`src/rtl/expansion_pipe.sv`:
```
`timescale 1ns/1ps
`default_nettype none
// ---------------------------------------------------------------------------
// expansion_pipe : edge-duplicating expand / checked compress, DEPTH-stage
//                  valid/ready register pipeline.            Rev 1.0
// ---------------------------------------------------------------------------
module expansion_pipe #(
    parameter int GROUPS  = 8,
    parameter int GROUP_W = 4,
    parameter int DEPTH   = 2,
    localparam int IN_W   = GROUPS * GROUP_W,
    localparam int OUT_W  = GROUPS * (GROUP_W + 2),
    localparam int OCC_W  = $clog2(DEPTH + 1)
) (
    input  logic             clk,
    input  logic             n_rst,
    input  logic             clear,
    input  logic             mode,
    input  logic             in_valid,
    output logic             in_ready,
    input  logic [OUT_W-1:0] data_in,
    output logic             out_valid,
    input  logic             out_ready,
    output logic [OUT_W-1:0] data_out,
    output logic             edge_error,
    output logic [OCC_W-1:0] occupancy
);

    localparam int CW = GROUP_W + 2;

    logic [OUT_W-1:0]  exp_w;
    logic [OUT_W-1:0]  cmp_w;
    logic [GROUPS-1:0] chunk_err_w;
    logic [OUT_W-1:0]  src_data_w;
    logic              src_err_w;

    for (genvar g = 0; g < GROUPS; g++) begin : g_chunk
        localparam int LEFT    = ((g + 1) * GROUP_W) % IN_W;
        localparam int RIGHT   = (g * GROUP_W + IN_W - 1) % IN_W;
        // Where the duplicated bits sit inside the middle fields of the expanded word
        localparam int LEFT_X  = (LEFT / GROUP_W) * CW + 1 + (LEFT % GROUP_W);
        localparam int RIGHT_X = (RIGHT / GROUP_W) * CW + 1 + (RIGHT % GROUP_W);

        assign exp_w[g*CW +: CW] = {data_in[LEFT], data_in[g*GROUP_W +: GROUP_W], data_in[RIGHT]};
        assign cmp_w[g*GROUP_W +: GROUP_W] = data_in[g*CW+1 +: GROUP_W];
        assign chunk_err_w[g] = (data_in[g*CW+CW-1] != data_in[LEFT_X])
                              | (data_in[g*CW] != data_in[RIGHT_X]);
    end

    assign cmp_w[OUT_W-1:IN_W] = '0;
    assign src_data_w = mode ? cmp_w : exp_w;
    assign src_err_w  = mode & (|chunk_err_w);

    logic [DEPTH-1:0] valid_q, valid_d;
    logic [DEPTH-1:0] err_q, err_d;
    logic [OUT_W-1:0] data_q [DEPTH];
    logic [OUT_W-1:0] data_d [DEPTH];
    logic [DEPTH:0]   load_w;
    logic [DEPTH-1:0] src_v_w;
    logic [DEPTH-1:0] src_e_w;
    logic [OUT_W-1:0] src_d_w [DEPTH];

    always_comb begin
        src_v_w[0] = in_valid;
        src_d_w[0] = src_data_w;
        src_e_w[0] = src_err_w;
        for (int k = 1; k < DEPTH; k++) begin
            src_v_w[k] = valid_q[k-1];
            src_d_w[k] = data_q[k-1];
            src_e_w[k] = err_q[k-1];
        end

        // A stage can take new content if it is empty or everything downstream moves
        load_w[DEPTH] = out_ready;
        for (int k = DEPTH - 1; k >= 0; k--) begin
            load_w[k] = ~valid_q[k] | load_w[k+1];
        end

        for (int k = 0; k < DEPTH; k++) begin
            valid_d[k] = valid_q[k];
            data_d[k]  = data_q[k];
            err_d[k]   = err_q[k];
            if (load_w[k]) begin
                valid_d[k] = src_v_w[k];
                if (src_v_w[k]) begin
                    data_d[k] = src_d_w[k];
                    err_d[k]  = src_e_w[k];
                end
            end
        end

        if (clear) begin
            valid_d = '0;
        end
    end

    always_ff @(posedge clk or negedge n_rst) begin
        if (!n_rst) begin
            valid_q <= '0;
            err_q   <= '0;
            for (int k = 0; k < DEPTH; k++) begin
                data_q[k] <= '0;
            end
        end else begin
            valid_q <= valid_d;
            err_q   <= err_d;
            for (int k = 0; k < DEPTH; k++) begin
                data_q[k] <= data_d[k];
            end
        end
    end

    assign in_ready   = ~clear & load_w[0];
    assign out_valid  = valid_q[DEPTH-1];
    assign data_out   = data_q[DEPTH-1];
    assign edge_error = err_q[DEPTH-1];

    always_comb begin
        occupancy = '0;
        for (int k = 0; k < DEPTH; k++) begin
            occupancy = occupancy + OCC_W'(valid_q[k]);
        end
    end

endmodule
`default_nettype wire

```
`config.mk`:
```
export PLATFORM = asap7
export DESIGN_NAME = expansion_pipe
export DESIGN_NICKNAME = d
export VERILOG_FILES = /design/src/rtl/expansion_pipe.sv
export SDC_FILE = /design/constraint.sdc
export NUM_CORES = 1
export LEC_CHECK = 0
export ABC_AREA = 1
export BUFFER_PORTS_ARGS = -buffer_cell BUFx4_ASAP7_75t_R
export CAP_MARGIN = 30
export CELL_PAD_IN_SITES_DETAIL_PLACEMENT = 1
export CELL_PAD_IN_SITES_GLOBAL_PLACEMENT = 1
export CORE_UTILIZATION = 44
export CORNER = WC
export DETAILED_ROUTE_END_ITERATION = 6
export PLACE_DENSITY = 0.81
export SETUP_SLACK_MARGIN = 5.0
export SKIP_CTS_REPAIR_TIMING = 1
export SLEW_MARGIN = 20
export SYNTH_ARGS = -nofsm -noshare
export SYNTH_HDL_FRONTEND = slang
export SYNTH_SLANG_ARGS = --single-unit
```
`constraint.sdc`:
```
# times in ps, capacitances in fF
create_clock -name clk -period 441 [get_ports clk]
set_clock_uncertainty 5 [all_clocks]
set_input_delay 88.2 -clock clk [delete_from_list [all_inputs] [get_ports clk]]
set_output_delay 88.2 -clock clk [all_outputs]
set_load 5 [all_outputs]
```
=== Word-level counts from Yosys, hierarchy flattened ===
Cells that the tools add are included.

* Add/subtract/negate cells: 1
* Equal/unequal tests: 16
* Mux-type cells: 4
* Bitwise logic cells: 15
* Reductions and logical operators: 5

{| class="wikitable"
|+ Operators by type and width
! operator !! count
|-
| 2-to-1 mux 48 bit || 1
|-
| inequality test 1 bit || 16
|-
| bitwise OR 1 bit || 10
|-
| OR reduction 8 bit || 1
|-
| AND reduction 2 bit || 2
|-
| nonzero test 2 bit || 2
|-
| inverter 1 bit || 3
|-
| adder 1 x 1 -> 2 bit || 1
|-
| bitwise AND 1 bit || 2
|-
| 2-to-1 mux 1 bit || 2
|-
| 2-to-1 mux 2 bit || 1
|}

* Flip-flop bits (word level): 100
* Bits of input ports: 54
* Logic and storage cells: 47

=== Longest topological paths before layout ===
Gate-level depths: netlist (run 1).

* Depth in word-level cells: 5
* Depth in mapped cells: 7
* Depth with buffers taken out: 7

=== Worst setup path after synthesis (run 1) ===
OpenSTA, ideal clock, no wires.

* Path type: register to register
* From: register valid_q[0]
* To: register data_q[51] (netlist name)
* Library setup time: 35.5 ps
* Data arrival time: 349.8 ps
* Data required time: 400.5 ps
* Setup slack: 50.6 ps
* Cell stages (with the launch flop): 8
* Cell sequence: DFFASRHQNx1 > NOR2x2 > AND2x4 > NOR2x2 > NAND2x2 > BUFx3 > NOR2x1 > NOR2x1

* Cells in the longest elaborated chain, start to end: 3

{| class="wikitable"
|+ Ends and longest elaborated chain
! element !! line !! RTL
|-
| start: declaration || 54 || <nowiki>logic [DEPTH-1:0] valid_q, valid_d;</nowiki>
|-
| start signal: assignment || 105 || <nowiki>valid_q <= valid_d;</nowiki>
|-
| inverter 1 bit || 76 || <nowiki>load_w[k] = ~valid_q[k] | load_w[k+1];</nowiki>
|-
| bitwise OR 1 bit || 76 ||
|-
| AND reduction 2 bit (no source line) || -- ||
|-
| end signal: indexed assignment || 108 || <nowiki>data_q[k] <= data_d[k];</nowiki>
|-
| end: declaration || 56 || <nowiki>logic [OUT_W-1:0] data_q [DEPTH];</nowiki>
|}

No other way between the ends.
A chain may end at the register's enable or synchronous reset.

=== Worst setup path in the final report (run 1) ===
* From: register valid_q[0]
* To: output port occupancy[0]

* Cells in the longest elaborated chain, start to end: 1

{| class="wikitable"
|+ Ends and longest elaborated chain
! element !! line !! RTL
|-
| adder 1 x 1 -> 2 bit || 121 || <nowiki>occupancy = occupancy + OCC_W'(valid_q[k]);</nowiki>
|-
| end: declaration || 26 || <nowiki>output logic [OCC_W-1:0] occupancy</nowiki>
|}

No other way between the ends.

==> flow_summary.json, run 1 <==
{
  "route.m3.wl_um": 706,
  "final_cells": 752,
  "initialDrtViolationCount": 70,
  "antenna_cells": 0,
  "cts_sinks": 92,
  "m2Wirelength_um": 497,
  "avgSynthCellArea_um2": 0.138,
  "grt_overflow": 0,
  "area_growth_pct": 22.8,
  "clk_latency_ps": 95,
  "layout_commonest_cell": "BUFx4",
  "worstMarginPinSlew_ps": 195,
  "ff2ff_setup_slack_ps": 26,
  "initial_utilization_pct": 44.5,
  "track_usage_pct": 8.41,
  "dpl.cell_count": 730,
  "cp_max_fo": 2,
  "ant_nets": 0,
  "hold_viol": 0,
  "die_area_um2": 211,
  "via_count": 4513,
  "n_fill_cell": 1092,
  "p_per_area_mw_per_mm2": 5630,
  "rsz0062_at_grt": "yes",
  "h-tree-depth": 3,
  "worstPathArrival_ps": 335,
  "critPathLaunchType": "flop",
  "post_drt_wl_per_cell_um": 1.86,
  "ys_types": 20,
  "seq_area_um2": 34.9,
  "grt_pass1_vias": 4532,
  "final.setup.worst_slack_ps": 13.1,
  "dp_hpwl_um": 1100,
  "min_path_type": "primary input to asynchronous set/reset pin",
  "slew_violations": 0,
  "p_leak_nw": 802,
  "crit_path_end": "occupancy[0]",
  "ys_seq_area_share_pct": 50.5,
  "cts_buffer_depth": 2,
  "finalSetupViolCount": 0,
  "firstDrtPassIters": 3,
  "cts-root-buf": "BUFx4",
  "required_ps": 348,
  "fmax_mhz": 2340,
  "crit_path_end_kind": "output port",
  "ys_ff_latch": 92,
  "gp_congestion": 0.548,
  "die_w_um": 14.5,
  "cp-startpoint": "valid_q[0]",
  "post-route-min-period_ps": 428,
  "r2r_cells": 7,
  "peakVddDrop_v": 0.00155,
  "r2r-end": "data_q[50]",
  "synth_warnings": 1,
  "place_ws_ps": 36.5,
  "final_cell_mix": "113 x BUFx4, 105 x NOR2x1, 92 x DFFASRHQNx1, 92 x TIEHIx1, 89 x AO21x1",
  "drv_cap": 0,
  "dieHeight_um": 14.5,
  "rr_startpoint": "valid_q[1]",
  "drc": 0,
  "cts_tree": "done",
  "netlist_area_um2": 69.0,
  "port_buffers": 106,
  "slew-limit-headroom_pct": 39.2,
  "ioPinCount": 107,
  "status": "finished, final reports clean",
  "clkTransAtPathRegs_ps": 40,
  "fin_nets": 709,
  "finalCritPeriodShare_pct": 97.0,
  "numCtsBuffers": 9,
  "coreArea_um2": 155,
  "dr_wl_m4_um": 120,
  "grt_max_degree": 47,
  "drive_gt1_share_pct": 25.2,
  "row_count": 46,
  "grt_pass1_wl_um": 2220,
  "wl_um": 1400,
  "multiInputGateArea_um2": 25.4,
  "via_per_inst": 6.00,
  "syn_inst": 500,
  "criticalPathCategory": "flop to output port"
}
## flip-flops by register name (all words and copies together), names as in the netlist
register,flops
data_out,44
data_q,44
err_q,2
valid_q,2
## worst min path at each step
stage / from / to / slack (ps)
3_3_place_gp: data_q[93] / data_q[93] / 80
5_1_grt: n_rst / data_out[10] / 6
4_1_cts: clear / valid_q[1] / 2
3_5_place_dp: data_q[87] / data_q[87] / 81
6_report: n_rst / data_out[10] / 8
2_1_floorplan: n_rst / data_out[0] / 55
## worst max-delay path, stage by stage, from the launching register on
cell	delay, ps
DFFASRHQNx1	114
BUFx3	43
XOR2x2	52
BUFx6f	29
## synth_stat cells
cell type / number / area share (%)
XOR2x2: 1 / 0.23
NAND2x1: 17 / 2.2
XNOR2x2: 16 / 3.7
BUFx2: 60 / 6.3
OAI21x1: 7 / 1.2
NOR2x1: 105 / 13
AOI21x1: 1 / 0.17
OR3x1: 1 / 0.13
OA21x2: 1 / 0.15
NOR2x2: 2 / 0.42
TIEHIx1: 1 / 0.063
INVx2: 2 / 0.17
BUFx3: 11 / 1.4
INVx1: 74 / 4.7
DFFASRHQNx1: 92 / 51
AO21x1: 90 / 11
NAND2x2: 1 / 0.21
AND2x4: 1 / 0.21
OAI22x1: 16 / 3.4
OR2x2: 1 / 0.13
## cell type report
type	count	area share, %
well taps	92	3.17
repair buffers	124	14.9
clock inverters	3	0.258
clock buffers	13	1.82
inverters	76	3.96
tie cells	92	4.75
flip-flops and latches	92	41.2
multi-input cells	260	30.0
## report_power, final
group | switching, W | internal [W]
sequential | 0.0000140 | 0.000186
clock | 0.0000617 | 0.0000520
combinational | 0.0000918 | 0.0000711
total | 0.000168 | 0.000309
## cells by family (layout without fill, tap and decap cells)
logic type	Yosys count	in the layout	share of synthesized area, %
AOI/OAI and AO/OA	115	115	16.3
DFF	92	92	50.5
xor gates and xnor gates	17	17	3.95
buffers and inverters	147	216	12.6
and+or+nand+nor	128	128	16.6
other	1	92	0.0634
## metrics by stage
| stage | total power, W | area (um2) | TNS (ps) | utilization, % | hold WS, ps |
|---|---|---|---|---|---|
| floorplan | 0.000327 | 73.0 | 0 | - | 55.0 |
| global placement | 0.000366 | 82.4 | 0 | 53.2 | 80.5 |
| detailed placement | 0.000368 | 82.4 | 0 | 53.2 | 81.4 |
| CTS | 0.000480 | 84.2 | -14.9 | 54.3 | 1.80 |
| global route | 0.000494 | 84.7 | -0.503 | 54.7 | 5.61 |
| finish | 0.000477 | 84.7 | 0 | 54.7 | 8.28 |
## routing by layer
layer  track usage (%)  up-vias  share of wire [%]
M1                   -     1705                  -
M5                3.07        2                5.4
M7                   0        -                  0
M6                   0        0                  0
M4                3.46       78                8.6
M3                17.4      229                 50
M2                17.2     2499                 36
Power figures use the tool's default switching activity.
==> inputs of run 2 (changes only) <==
Settings changed: CORE_UTILIZATION 44 to 40, PLACE_DENSITY 0.81 to 0.75.
Clock period 441 ps to 520 ps, I/O delays scaled along.
==> run 2 against run 1 <==
Power fell by 15%. Sequential power fell by 15%. Register-to-register slack improved by 72 ps. Global-route usage fell by 0.60 points. Largest cell class unchanged. Wire length rose by 0.57%. Critical path type unchanged. Utilization fell by 4.9 points. Critical endpoint is now in_ready. Hold slack improved by 12 ps. Worst setup slack improved by 41 ps. Die area rose by 8.6%. Cell area fell by 0.55%.
==> flow_summary.json, run 2 (synthesis results as in run 1) <==
{
  "cts-root-buf": "BUFx4",
  "initial_utilization_pct": 40.7,
  "cp_max_fo": 4,
  "fmax_mhz": 2140,
  "layout_commonest_cell": "BUFx4",
  "top_layer_used": "M5",
  "post_drt_wl_per_cell_um": 1.88,
  "drv_cap": 0,
  "ant_nets": 0,
  "ioPinCount": 107,
  "critPathLaunchType": "flop",
  "row_count": 48,
  "dr_wl_m4_um": 99,
  "criticalPathCategory": "flop to output port",
  "finalSetupViolCount": 0,
  "ff2ff_setup_slack_ps": 98,
  "initialDrtViolationCount": 77,
  "antenna_cells": 0,
  "crit_path_end": "in_ready",
  "die_w_um": 15.1,
  "fin_tns_setup_ps": 0,
  "firstDrtPassIters": 3,
  "post-route-min-period_ps": 466,
  "p_total_w": 0.000407,
  "grt_pass1_vias": 4487,
  "hold_viol": 0,
  "rr_startpoint": "valid_q[0]",
  "grt_max_degree": 46,
  "slew_violations": 0,
  "final_cell_mix": "115 x BUFx4, 105 x NOR2x1, 92 x DFFASRHQNx1, 92 x TIEHIx1, 89 x AO21x1",
  "cts_sinks": 92,
  "coreArea_um2": 169,
  "m2Wirelength_um": 540,
  "gp_congestion": 0.563,
  "clk_latency_ps": 93,
  "drc": 0,
  "crit_chain": "NOR2x2 -> AND2x4 -> NOR2x1 -> BUFx4",
  "area_growth_pct": 22.1,
  "crit_path_end_kind": "output port",
  "slowest_delay_ps": 131,
  "numCtsBuffers": 9,
  "track_usage_pct": 7.81,
  "status": "finished, final reports clean",
  "grt_overflow": 0,
  "cp-startpoint": "valid_q[0]",
  "die_area_um2": 229,
  "p_per_area_mw_per_mm2": 4830,
  "p_leak_nw": 790,
  "clkTransAtPathRegs_ps": 39,
  "port_buffers": 106,
  "h-tree-depth": 3,
  "cts_tree": "done",
  "crit_slowest_cell": "DFFASRHQNx1",
  "dp_hpwl_um": 1120,
  "cts_buffer_depth": 2,
  "fin_nets": 703,
  "grt_pass1_wl_um": 2240,
  "required_ps": 411,
  "drive_gt1_share_pct": 24.3,
  "wl_um": 1410,
  "via_per_inst": 5.92,
  "slew-limit-headroom_pct": 44.1,
  "r2r_cells": 6,
  "finalCritPeriodShare_pct": 89.7,
  "worstMarginPinSlew_ps": 179,
  "rsz0062_at_grt": "no",
  "min_path_type": "primary input to asynchronous set/reset pin",
  "via_count": 4435,
  "route.m3.wl_um": 692,
  "peakVddDrop_v": 0.00134,
  "r2r-end": "data_q[74]",
  "dieHeight_um": 15.1,
  "worstPathArrival_ps": 357
}
[run 2: worst max-delay path, delay by kind of cell (launching register included)]
kind	cells	cell delay, ps
flops	1	131
buf+inv	1	48
simple gates	3	84
[run 2: final cells by class]
type | count | area (um2)
Sequential cell | 92 | 34.9
Timing Repair Buffer | 118 | 12.0
Fill cell | 1166 | 85.1
Inverter | 76 | 3.35
Tie cell | 92 | 4.02
Clock buffer | 15 | 1.82
Multi-Input combinational cell | 260 | 25.4
Tap cell | 96 | 2.80
[run 2: routing by layer]
layer,vias up,GRT usage (%)
M2,2456,17.1
M4,70,2.36
M7,-,0
M1,1692,-
M3,217,15.5
M6,0,0
M5,0,3.39
[run 2: power by group]
group	switching (W)	total, W	internal, W
combinational	0.0000770	0.000137	0.0000595
clock	0.0000500	0.000100	0.0000499
sequential	0.0000123	0.000170	0.000158
[run 2: worst min-delay path by stage]
stage                     from            to  slack (ps)  depth (start not counted)
floorplan                n_rst   data_out[0]          71                          0
global placement    data_q[93]    data_q[93]          81                          1
detailed placement  data_q[80]    data_q[80]          81                          1
CTS                      clear    valid_q[1]          18                          2
global route             clear    valid_q[1]          13                          2
finish                   n_rst  data_out[33]          21                          1
[run 2: stage by stage]
stage	cells	setup WS, ps	hold slack (ps)	area (um2)	util (%)
after detailed placement	734	85.3	81.2	82.4	48.7
after floorplan	591	130	70.8	73.0	-
final	749	53.6	20.5	84.3	49.8
after global routing	749	34.5	13.0	84.3	49.8
after CTS	749	50.6	17.8	84.3	49.8
after global placement	734	96.1	80.5	82.4	48.7
==> inputs of run 3 (changes only) <==
Settings changed: CORE_UTILIZATION 40 to 48, PLACE_DENSITY 0.75 to 0.87.
Clock period 520 ps to 590 ps, I/O delays scaled along.
==> run 3 against run 2 <==
Hold slack gained 11 ps. Combinational power shrank 12%. Die area shrank 15%. Clock-buffer cell count shrank 2. Via count grew 0.34%. Final cell count shrank 1.7%. Register-to-register slack gained 35 ps. Largest cell class unchanged.
==> flow_summary.json, run 3 (synthesis results as in run 1) <==
{
  "cp_max_fo": 4,
  "coreArea_um2": 142,
  "dieHeight_um": 14.0,
  "route.m3.wl_um": 697,
  "p_leak_nw": 781,
  "worstPathArrival_ps": 362,
  "drive_gt1_share_pct": 23.8,
  "min_path_type": "primary input to flop",
  "crit_path_end_kind": "output port",
  "dpl.cell_count": 720,
  "gp_congestion": 0.546,
  "hold_viol": 0,
  "cts-root-buf": "BUFx4",
  "firstDrtPassIters": 3,
  "dr_wl_m4_um": 120,
  "via_count": 4450,
  "hold_ws_ps": 31.4,
  "h-tree-depth": 3,
  "grt_pass1_wl_um": 2220,
  "slew-limit-headroom_pct": 24.2,
  "dp_hpwl_um": 1070,
  "crit_family": "flip-flops",
  "place_ws_ps": 111,
  "drv_cap": 0,
  "antenna_cells": 0,
  "cts_tree": "done",
  "initial_utilization_pct": 48.7,
  "post_drt_wl_per_cell_um": 1.88,
  "row_count": 44,
  "critPathLaunchType": "flop",
  "status": "finished, final reports clean",
  "ioPinCount": 107,
  "slowest_delay_ps": 132,
  "clkTransAtPathRegs_ps": 40,
  "final_cell_mix": "115 x BUFx4, 105 x NOR2x1, 92 x DFFASRHQNx1, 92 x TIEHIx1, 89 x AO21x1",
  "grt_pass1_vias": 4569,
  "criticalPathCategory": "flop to output port",
  "rsz0062_at_grt": "no",
  "area_growth_pct": 21.0,
  "clk_latency_ps": 95,
  "fin_tns_setup_ps": 0,
  "crit_chain": "NOR2x2 -> AND2x4 -> NOR2x1 -> BUFx4",
  "worstMarginPinSlew_ps": 243,
  "m2Wirelength_um": 490,
  "initialDrtViolationCount": 181,
  "final.setup.worst_slack_ps": 105,
  "p_per_area_mw_per_mm2": 4270,
  "numCtsBuffers": 9,
  "final_cells": 736,
  "finalCritPeriodShare_pct": 82.2,
  "slew_violations": 0,
  "crit_slowest_cell": "DFFASRHQNx1",
  "fin_nets": 697,
  "cts_buffer_depth": 2,
  "peakVddDrop_v": 0.00128,
  "layout_commonest_cell": "BUFx4",
  "wl_um": 1380,
  "via_per_inst": 6.05,
  "grt_max_degree": 62,
  "post-route-min-period_ps": 485,
  "ant_nets": 0,
  "track_usage_pct": 9.05,
  "grt_overflow": 0,
  "cp_num_buf_inv": 1,
  "cts_sinks": 92,
  "die_area_um2": 196,
  "port_buffers": 106,
  "fmax_mhz": 2060,
  "die_w_um": 14.0,
  "drc": 0,
  "required_ps": 467,
  "finalSetupViolCount": 0
}
run 3: per-stage QoR:
stage          total power, W  cell area, um2  utilization, %
2_1_floorplan        0.000245            73.0               -
3_3_place_gp         0.000272            81.7            57.7
3_5_place_dp         0.000274            81.7            57.7
4_1_cts              0.000358            83.5            58.9
5_1_grt              0.000368            83.5            58.9
6_report             0.000356            83.5            58.9
run 3: cell type report:
| cell class | instances | area, um2 |
|---|---|---|
| inverters | 76 | 3.35 |
| multi-input cells | 260 | 25.4 |
| tie cells | 92 | 4.02 |
| repair buffers | 112 | 11.5 |
| clock inverters | 3 | 0.233 |
| well taps | 88 | 2.57 |
| flip-flops and latches | 92 | 34.9 |
| fillers | 1045 | 58.3 |
| clock buffers | 13 | 1.52 |
run 3: power breakdown:
group | switching, W | total (W) | leakage [nW] | internal (W)
combinational | 0.0000678 | 0.000120 | 541 | 0.0000521
sequential | 0.0000110 | 0.000150 | 210 | 0.000139
clock | 0.0000477 | 0.0000856 | 29.2 | 0.0000379
run 3: worst paths after layout:
kind | startpoint | endpoint | slack [ps] | cells after the start
worst max-delay path | valid_q[0] | in_ready | 105 | 4
worst min-delay path | clear | valid_q[1] | 31 | 2
worst max register to register | valid_q[0] | data_q[50] | 132 | 6
worst min register to register | data_q[90] | data_q[90] | 80 | 1
max in group asynchronous | n_rst | data_out[20] | 357 | 2
min in group asynchronous | n_rst | data_out[6] | 48 | 1
run 3: metal layers:
metal,track usage [%],share of wire [%],up-vias
M4,2.92,8.7,72
M6,0,0,0
M2,18.6,35,2454
M1,-,-,1681
M5,4.14,5.4,0
M3,18.7,50,243
M7,0,0,-
